## src/rtl/seg_disp_pkg.sv

```systemverilog
// Shared types and helpers for the multiplexed 7-segment display path.
// Holds the BCD digit type, the "all selects off" constant and the
// one-cold select decoder used by the scan controller.
package seg_disp_pkg;

   // One BCD digit; codes 10..15 are carried through untouched.
   typedef logic [3:0] bcd_t;

   // Widest digit bus the select decoder supports.
   localparam int MAX_DIGITS = 32;

   // Active-low selects: all ones means no digit is driven.
   localparam logic [MAX_DIGITS-1:0] DIGIT_OFF = '1;

   // Active-low one-cold decode: bit 'sel' low, every other bit high.
   // A select outside 0..n-1 leaves the whole bus off.
   function automatic logic [MAX_DIGITS-1:0] onecold(input int unsigned sel,
                                                     input int unsigned n);
      logic [MAX_DIGITS-1:0] v;
      v = DIGIT_OFF;
      for (int unsigned k = 0; k < MAX_DIGITS; k++) begin
         if ((k == sel) && (k < n)) begin
            v[k] = 1'b0;
         end
      end
      return v;
   endfunction

endpackage

```

## src/rtl/bcd_scan_mux_scan_timer.sv

```systemverilog
// Scan timebase for the display multiplexer.
// slot_cnt counts clk cycles inside one digit slot; sel_cnt names the digit
// owning the current slot. frame_end is high in the very last cycle of the
// last slot, which is where the top swaps in newly requested digits.
module scan_timer #(
   parameter int NUM_DIGITS    = 4,
   parameter int REFRESH_TICKS = 2**19,
   localparam int SLOT_W       = (REFRESH_TICKS > 1) ? $clog2(REFRESH_TICKS) : 1,
   localparam int SEL_W        = $clog2(NUM_DIGITS)
) (
   input  logic              clk,
   input  logic              reset,
   output logic [SLOT_W-1:0] slot_cnt,
   output logic [SEL_W-1:0]  sel_cnt,
   output logic              frame_end
);

   localparam logic [SLOT_W-1:0] SLOT_LAST = SLOT_W'(REFRESH_TICKS - 1);
   localparam logic [SEL_W-1:0]  SEL_LAST  = SEL_W'(NUM_DIGITS - 1);

   logic slot_last;
   logic sel_last;

   assign slot_last = (slot_cnt == SLOT_LAST);
   assign sel_last  = (sel_cnt == SEL_LAST);

   // Slot counter wraps every REFRESH_TICKS cycles; each wrap hands the
   // bus to the next digit, and the last digit hands back to digit 0.
   always_ff @(posedge clk) begin
      if (reset) begin
         slot_cnt <= '0;
         sel_cnt  <= '0;
      end else if (slot_last) begin
         slot_cnt <= '0;
         if (sel_last) begin
            sel_cnt <= '0;
         end else begin
            sel_cnt <= sel_cnt + 1'b1;
         end
      end else begin
         slot_cnt <= slot_cnt + 1'b1;
      end
   end

   // Last cycle of the last slot of the frame.
   assign frame_end = slot_last && sel_last;

endmodule

```

## src/rtl/bcd_scan_mux.sv

```systemverilog
// bcd_scan_mux: N-digit time-multiplexed 7-segment scan controller.
// Scans a shadow copy of the BCD digits onto one shared digit bus with an
// active-low one-cold select, inserts dead time at the start of each slot
// to stop ghosting, optionally blanks leading zeros, and only swaps in new
// digits at a frame boundary so a frame never mixes old and new values.
//
// Build option: define DISP_DIM_EN to add the brightness_i port and PWM
// dimming inside each slot. Without it every slot is lit at full duty.
//
// Update protocol: update_i is a one-cycle request with no handshake back.
// Any update_i seen during a frame arms a pending flag; at the last cycle of
// the frame the digits_i/dp_i present in that cycle are captured (a request
// arriving in that same cycle is honoured immediately). Several requests in
// one frame collapse into a single capture.
module bcd_scan_mux
   import seg_disp_pkg::*;
#(
   parameter int NUM_DIGITS    = 4,
   parameter int REFRESH_TICKS = 2**19,
   parameter int BLANK_TICKS   = 64,
   parameter int DIM_BITS      = 4
) (
   input  logic                    clk,
   input  logic                    reset,
   input  logic [4*NUM_DIGITS-1:0] digits_i,
   input  logic [NUM_DIGITS-1:0]   dp_i,
   input  logic                    update_i,
   input  logic                    lz_blank_i,
`ifdef DISP_DIM_EN
   input  logic [DIM_BITS-1:0]     brightness_i,
`endif
   output logic [3:0]              output_number,
   output logic                    dp_o,
   output logic [NUM_DIGITS-1:0]   digit_select,
   output logic                    frame_o
);

   localparam int SLOT_W = (REFRESH_TICKS > 1) ? $clog2(REFRESH_TICKS) : 1;
   localparam int SEL_W  = $clog2(NUM_DIGITS);

   // First slot cycle in which a digit may be driven.
   localparam logic [SLOT_W-1:0] BLANK_END = SLOT_W'(BLANK_TICKS);

   // ------------------------------------------------------------------
   // Timebase
   // ------------------------------------------------------------------
   logic [SLOT_W-1:0] slot_cnt;
   logic [SEL_W-1:0]  sel_cnt;
   logic              frame_end;

   scan_timer #(
      .NUM_DIGITS    (NUM_DIGITS),
      .REFRESH_TICKS (REFRESH_TICKS)
   ) u_timer (
      .clk       (clk),
      .reset     (reset),
      .slot_cnt  (slot_cnt),
      .sel_cnt   (sel_cnt),
      .frame_end (frame_end)
   );

   // ------------------------------------------------------------------
   // Shadow registers and frame-synchronous capture
   // ------------------------------------------------------------------
   logic [4*NUM_DIGITS-1:0] shadow_dig;
   logic [NUM_DIGITS-1:0]   shadow_dp;
   logic                    pending;

   // Capture at frame end when requested; otherwise remember the request.
   // Reset drops any outstanding request along with the shadow contents.
   always_ff @(posedge clk) begin
      if (reset) begin
         shadow_dig <= '0;
         shadow_dp  <= '0;
         pending    <= 1'b0;
      end else if (frame_end && (pending || update_i)) begin
         shadow_dig <= digits_i;
         shadow_dp  <= dp_i;
         pending    <= 1'b0;
      end else if (update_i) begin
         pending    <= 1'b1;
      end
   end

   // ------------------------------------------------------------------
   // Digit view of the shadow register
   // ------------------------------------------------------------------
   bcd_t dig_arr [NUM_DIGITS];

   // Unpack the shadow into one BCD value per digit position.
   always_comb begin
      for (int k = 0; k < NUM_DIGITS; k++) begin
         dig_arr[k] = shadow_dig[4*k +: 4];
      end
   end

   // ------------------------------------------------------------------
   // Leading-zero blanking
   // ------------------------------------------------------------------
   logic [NUM_DIGITS-1:0] blank_vec;

   // Walk from the most significant digit down; a digit is a leading zero
   // while it and everything above it is zero. Digit 0 always stays visible
   // so a zero value still shows a single "0". Codes 10..15 count as nonzero.
   always_comb begin
      logic all_zero;
      all_zero  = 1'b1;
      blank_vec = '0;
      for (int k = NUM_DIGITS - 1; k >= 1; k--) begin
         all_zero     = all_zero && (dig_arr[k] == 4'd0);
         blank_vec[k] = lz_blank_i && all_zero;
      end
   end

   logic blank_sel;
   assign blank_sel = blank_vec[sel_cnt];

   // ------------------------------------------------------------------
   // Brightness (PWM within the slot)
   // ------------------------------------------------------------------
   logic [DIM_BITS-1:0] duty;
   logic                dim_on;

`ifdef DISP_DIM_EN
   assign duty = brightness_i;
`else
   // Full duty: every low-bit pattern of slot_cnt is within range.
   assign duty = '1;
`endif

   // Lit while the low slot bits are within the duty window; all ones means
   // the window covers the whole period.
   assign dim_on = (slot_cnt[DIM_BITS-1:0] <= duty);

   // ------------------------------------------------------------------
   // Output decode
   // ------------------------------------------------------------------
   logic                  lit;
   logic [MAX_DIGITS-1:0] sel_mask;

   // The selected digit drives only after the dead time, when not blanked
   // and inside the duty window.
   assign lit = (slot_cnt >= BLANK_END) && !blank_sel && dim_on;

   // Turn the active digit on by pulling its select low; all others stay off.
   always_comb begin
      sel_mask     = onecold(32'(sel_cnt), NUM_DIGITS);
      digit_select = DIGIT_OFF[NUM_DIGITS-1:0];
      if (lit) begin
         digit_select = sel_mask[NUM_DIGITS-1:0];
      end
   end

   // Digit value passes through even when blanked; the decimal point is
   // suppressed on a blanked digit so no stray dot appears.
   assign output_number = dig_arr[sel_cnt];
   assign dp_o          = shadow_dp[sel_cnt] && !blank_sel;
   assign frame_o       = frame_end;

endmodule

```

## config.mk

```make
export PLATFORM = asap7
export DESIGN_NAME = bcd_scan_mux
export DESIGN_NICKNAME = d
export VERILOG_FILES = /design/src/rtl/seg_disp_pkg.sv /design/src/rtl/bcd_scan_mux_scan_timer.sv /design/src/rtl/bcd_scan_mux.sv
export SDC_FILE = /design/constraint.sdc
export NUM_CORES = 1
export LEC_CHECK = 0
export ABC_CLOCK_PERIOD_IN_PS = 280
export BUFFER_PORTS_ARGS = -buffer_cell BUFx2_ASAP7_75t_R
export CAP_MARGIN = 20
export CELL_PAD_IN_SITES_DETAIL_PLACEMENT = 2
export CELL_PAD_IN_SITES_GLOBAL_PLACEMENT = 2
export CORE_MARGIN = 2
export CORE_UTILIZATION = 34
export CORNER = TC
export CTS_CLUSTER_DIAMETER = 15
export DETAILED_ROUTE_END_ITERATION = 10
export GPL_ROUTABILITY_DRIVEN = 0
export PLACE_DENSITY = 0.77
export SKIP_LAST_GASP = 1
export SYNTH_ARGS = -nofsm -noshare
export SYNTH_HDL_FRONTEND = slang
export SYNTH_SLANG_ARGS = --single-unit
export TNS_END_PERCENT = 5
```

## constraint.sdc

```tcl
# times in ps, capacitances in fF
create_clock -name clk -period 280 [get_ports clk]
set_input_delay 14 -clock clk [delete_from_list [all_inputs] [get_ports clk]]
set_output_delay 14 -clock clk [all_outputs]
set_load 2 [all_outputs]
```

---- After elaboration in Yosys (flattened, before gate mapping) ----
Cells that the tools add are included.
storage, ports and cells
  register bits after elaboration ......... 42
  bits of input ports ..................... 24
cells by class
  eq/ne operators ......................... 5
  reductions and logical operators ........ 18
  $add $sub $neg .......................... 2
  multiplexer cells ....................... 13
  bitwise gates (word level) .............. 1
  magnitude comparators ................... 4
operator list
  kind                                                                          number
  19-bit by 1-bit adder with 19-bit output, second input constant               1
  19-bit == test, second input constant                                         1
  19-bit by 7-bit >= comparator with 1-bit output, second input constant        1
  4-bit logical NOT                                                             3
  4-bit two-way mux                                                             3
  1-bit logical AND                                                             10
  4-bit binary-select mux with 2-bit select                                     1
  1-bit two-way mux                                                             6
  1-bit binary-select mux with 2-bit select                                     2
  2-bit == test, first input constant                                           2
  4-bit less-or-equal comparator, second input constant                         1
  2-bit OR reduction                                                            2
  3-bit >= comparator, second input constant                                    1
  2-bit by 3-bit less-than comparator with 1-bit output, second input constant  1
  2-bit inverter with 3-bit output                                              1
  2-bit by 1-bit adder with 2-bit output, second input constant                 1
  1-bit by 2-bit == test with 1-bit output, first input constant                1
  2-bit == test, second input constant                                          1
  2-bit logical NOT                                                             1
  2-bit two-way mux                                                             1
  1-bit logical NOT                                                             1
  1-bit logical OR                                                              1

---- Longest topological paths before layout ----
  word-level depth ........................ 10
  depth in mapped cells ................... 6
  mapped depth without buffers ............ 4

---- Hierarchy ----
A second synthesis with hierarchy kept.
unflattened totals
  cells, all modules ...................... 258
  area, all modules ....................... 34.715 um^2
by module, submodules not included
  module        area each (um^2)  instances  sequential area each (um^2)  cells each
  bcd_scan_mux  19.770            1          6.124                        147
  scan_timer    14.944            1          6.124                        111

---- Worst setup path before layout ----
OpenSTA, ideal clock, no wires.
  path kind ............................... flip-flop to flip-flop
  from .................................... reg u_timer.slot_cnt[0]
  to ...................................... reg shadow_dp[0]
  stages on the path, launching flop included .. 7
  setup time .............................. 21.5 ps
  period minus slack after synthesis ...... 286.8 ps
  data arrival time ....................... 265.4 ps
  setup slack ............................. -6.8 ps
  path through ............................ DFFHQNx1 > OR4x2 > OR3x1 > BUFx6f > OR4x1 > BUFx6f > AOI211x1
between the ends
  longest elaborated chain between the ends .. 3
ends and longest elaborated chain
  element                 RTL line                       text
  start, declared         bcd_scan_mux_scan_timer.sv:13  output logic [SLOT_W-1:0] slot_cnt,
  start signal, assigned  bcd_scan_mux_scan_timer.sv:41  slot_cnt <= slot_cnt + 1'b1;
  19-bit == test          bcd_scan_mux_scan_timer.sv:24  assign slot_last = (slot_cnt == SLOT_LAST);
  1-bit logical AND       bcd_scan_mux_scan_timer.sv:46  assign frame_end = slot_last && sel_last;
  1-bit logical AND       bcd_scan_mux.sv:76             end else if (frame_end && (pending || update_i)) begin
  end signal, assigned    bcd_scan_mux.sv:78             shadow_dp <= dp_i;
  end, declared           bcd_scan_mux.sv:66             logic [NUM_DIGITS-1:0] shadow_dp;
Every way passes these cells.
A chain may end at the register's enable or synchronous reset.

---- Worst setup path in the final report ----
  from .................................... reg u_timer.sel_cnt[0]
  to ...................................... out digit_select[1]
between the ends
  longest elaborated chain between the ends .. 6
ends and longest elaborated chain
  element                                    RTL line                       text
  start, declared                            bcd_scan_mux_scan_timer.sv:14  output logic [SEL_W-1:0] sel_cnt,
  start signal, assigned                     bcd_scan_mux_scan_timer.sv:38  sel_cnt <= sel_cnt + 1'b1;
  1-bit binary-select mux with 2-bit select  bcd_scan_mux.sv:116            assign blank_sel = blank_vec[sel_cnt];
  1-bit two-way mux (implied by the code)    bcd_scan_mux.sv:116
  1-bit logical NOT                          bcd_scan_mux.sv:143            assign lit = (slot_cnt >= BLANK_END) && !blank_sel && dim_on;
  1-bit logical AND (2 in a row)             bcd_scan_mux.sv:143
  4-bit two-way mux *                        bcd_scan_mux.sv:149            if (lit) begin
  end, declared                              bcd_scan_mux.sv:34             output logic [NUM_DIGITS-1:0] digit_select,
Mark *: on every way between the ends. The rest lies on a longest branch, timed or not. The select of a mux whose other input is x is not followed.

==> key figures <==
Timing
  – Total negative setup slack: -60.30 ps
  – Tcrit/Tclk final: 103.8%
  – Final Hold Slack: 5.993 ps
  – RSZ-0062 raised after global routing: yes
  – Final setup fails: 9
  – Rel. slew slack: 73.27%
  – Peak Freq: 3441 MHz
  – Clock Skews: 5.580 ps
  – Worst slew pin tran: 85.53 ps
  – Slew Limit Fails: 0
  – Fin. Hold Viols: 0
  – Tmin final: 290.6 ps
  – Setup WS post-layout: -10.63 ps

Power and ir drop
  – PD cells: 7276 nW/µm²
  – Pleak: 40.31 nW
  – Peak supply drop: 2.117 mV
  – Overall power: 0.2948 mW

Min path
  – Hold path start: dp_i[3]
  – Hold EP: shadow_dp[3]
  – Hold Path Class: primary input to register
  – Hold path depth: 4

Global route
  – First-pass GRT wire length: 1.244 mm
  – Vias in the first global route: 2,548
  – Grt total ovfl: 0
  – Total GRT Usage: 4.850%
  – Largest net degree at the start of global routing: 23

Die
  – Width of the die: 13.89 µm
  – I/O pins: 34
  – Std-Cell Rows: 36
  – Core area: 95.53 µm²
  – Die Ht: 13.89 µm
  – Initial core utilization: 34.78%
  – Die ar.: 192.8 µm²

Logic synthesis
  – Netlist cell types: 25
  – Count leader, synth: DFFHQNx1
  – Predominant post-synthesis flop cell: DFFHQNx1
  – Post-synth top cells: DFFHQNx1, AND4x1, NOR2x1
  – Syn_nets: 272
  – Seq/Total Area, Yosys: 36.86%
  – Synth area leaders: DFFHQNx1, AOI211x1, AND4x1
  – Synth top area share: 36.86%
  – Syn Inst Count: 248
  – Post-synthesis cell area: 33.23 µm²
  – Synth area leader: DFFHQNx1
  – Syn avg cell area: 0.1340 µm²
  – Yosys reg bits: 42
  – Synth warn: 1
  – Async SR Flop Fraction: 0%

Detailed routing
  – Post-DRT Antenna Nets: 0
  – DRT iter0 DRCs: 38
  – DRC Markers: 0
  – WL/cell: 2.042 µm
  – Vias: 2,468
  – DRT Pass-1 Iters: 3
  – Routed wire length: 780 µm
  – Via-per-instance ratio: 6.461

Critical path
  – CP endpoint kind: output port
  – CP Class: register to output port
  – R2r endpoint: u_timer.slot_cnt[9]
  – Max incr delay on CP: 75 ps
  – Reg-to-reg slack, setup: 12 ps
  – CP max-delay cell: DFFHQNx1
  – CP arrival: 277 ps
  – Worst Path Max Fanout: 5
  – CP Cell Sequence: NOR2x1 > OA21x2 > AO21x1 > OR3x1 > BUFx2
  – Reg2Reg Launch Point: u_timer.slot_cnt[4]
  – CP Data Required Time: 266 ps
  – Reg2reg path depth: 6
  – Worst setup SP type: register

Clocking
  – Clk sinks: 42
  – Worst-path clk slew: 38 ps
  – Num CTS Buffers: 5
  – Clock Path Buffers: 2
  – TritonCTS clock tree: built
  – Root Driver: BUFx2
  – Worst skew pair latency: 54 ps
  – Htree depth: 2

Job
  – Max-cap viol count: 0

Cells and area
  – Nets: 333
  – Area growth, synth to finish: 21.94%
  – Filler cell count: 618
  – Sequential cell area: 12.26 µm²
  – Area of the multi-input gates: 18.87 µm²
  – Share of cells above drive strength 1: 38.39%
  – Final Non-Filler Cells: 382
  – # diodes: 0

Place
  – PortBufs: 33
  – HPWL Detailed: 576.7 µm
  – Placed cells: 359

Status
  – Outcome: complete, but fails checks
  – Failing checks: negative setup slack
power by group:
group / switching (mW) / total (mW) / internal, mW / leakage, nW
registers: 0.000637 / 0.178 / 0.177 / 9.26
clock network: 0.0561 / 0.0992 / 0.0431 / 0.853
logic: 0.00859 / 0.0176 / 0.00896 / 30.2
layer usage:
layer  global-route usage (%)  vias up  wire length [µm]
M7                          0        -                 0
M6                          0        0                 0
M5                      1.185        0                24
M4                      1.198       20                26
M3                      10.28       81               403
M2                      10.67     1343               325
M1                          -     1024                 -
registers in the layout, indices dropped and copies added (netlist names):
| register | cells |
|---|---|
| u_timer.slot_cnt | 19 |
| u_timer.sel_cnt | 2 |
| shadow_dig | 16 |
| shadow_dp | 4 |
| pending | 1 |
layout make-up:
type	count	share of cell area, %
tap	72	5.182
clock buffer	8	1.871
sequential	42	30.26
multi-input combinational	175	46.56
inverter	12	1.295
timing repair buffer	73	14.83
worst max-delay path: cells and delay by family, from the launching register on:
kind,cells,cell delay [ps]
AOI/OAI and AO/OA,2,62
DFF,1,75
and+or+nand+nor,2,63
buffers and inverters,1,22
what timing repair did:
action / in CTS / in global routing
endpoints found under the hold margin: 4 / 0
pin swaps: 5 / 6
endpoints found under the setup margin: 10 / 11
hold buffers: 2 / 0
gates resized for setup: 1 / 2
setup buffers: 7 / 7
placed cells by master, fill, tap and decap left out, drive strengths merged:
cell / n
AND2: 5
AND3: 13
AND4: 25
AND5: 1
AO21: 8
AOI211: 22
BUF: 81
DFFHQN: 42
INV: 12
NAND2: 16
NOR2: 23
NOR3: 1
OA21: 4
OA211: 11
OAI21: 12
OR2: 10
OR3: 13
OR4: 7
OR5: 2
XNOR2: 1
XOR2: 1
worst max path at each step:
| stage | startpoint | endpoint | slack [ps] | cells past startpoint |
|---|---|---|---|---|
| 6_report | u_timer.sel_cnt[0] | digit_select[1] | -11 | 5 |
| 2_1_floorplan | u_timer.slot_cnt[0] | shadow_dp[0] | -7 | 6 |
| 3_5_place_dp | u_timer.slot_cnt[11] | u_timer.slot_cnt[15] | 18 | 5 |
| 3_3_place_gp | u_timer.slot_cnt[11] | u_timer.slot_cnt[15] | 18 | 5 |
| 5_1_grt | u_timer.slot_cnt[17] | frame_o | -24 | 5 |
| 4_1_cts | u_timer.slot_cnt[0] | frame_o | -21 | 6 |
through the flow:
stage / util, % / cell area (µm²) / setup slack, ps
after floorplan: - / 33.23 / -6.844
after global placement: 40.29 / 38.49 / 18.48
after detailed placement: 40.29 / 38.49 / 17.70
after CTS: 41.90 / 40.02 / -21.47
after global routing: 42.41 / 40.52 / -23.62
final: 42.41 / 40.52 / -10.63
kinds of logic after synthesis:
group | share of synthesized area, %
and+or+nand+nor | 32.78
AOI/OAI and AO/OA | 22.99
DFF | 36.86
buffers and inverters | 6.406
xor gates and xnor gates | 0.9653
Note: power is estimated with default switching activity, not from simulation.
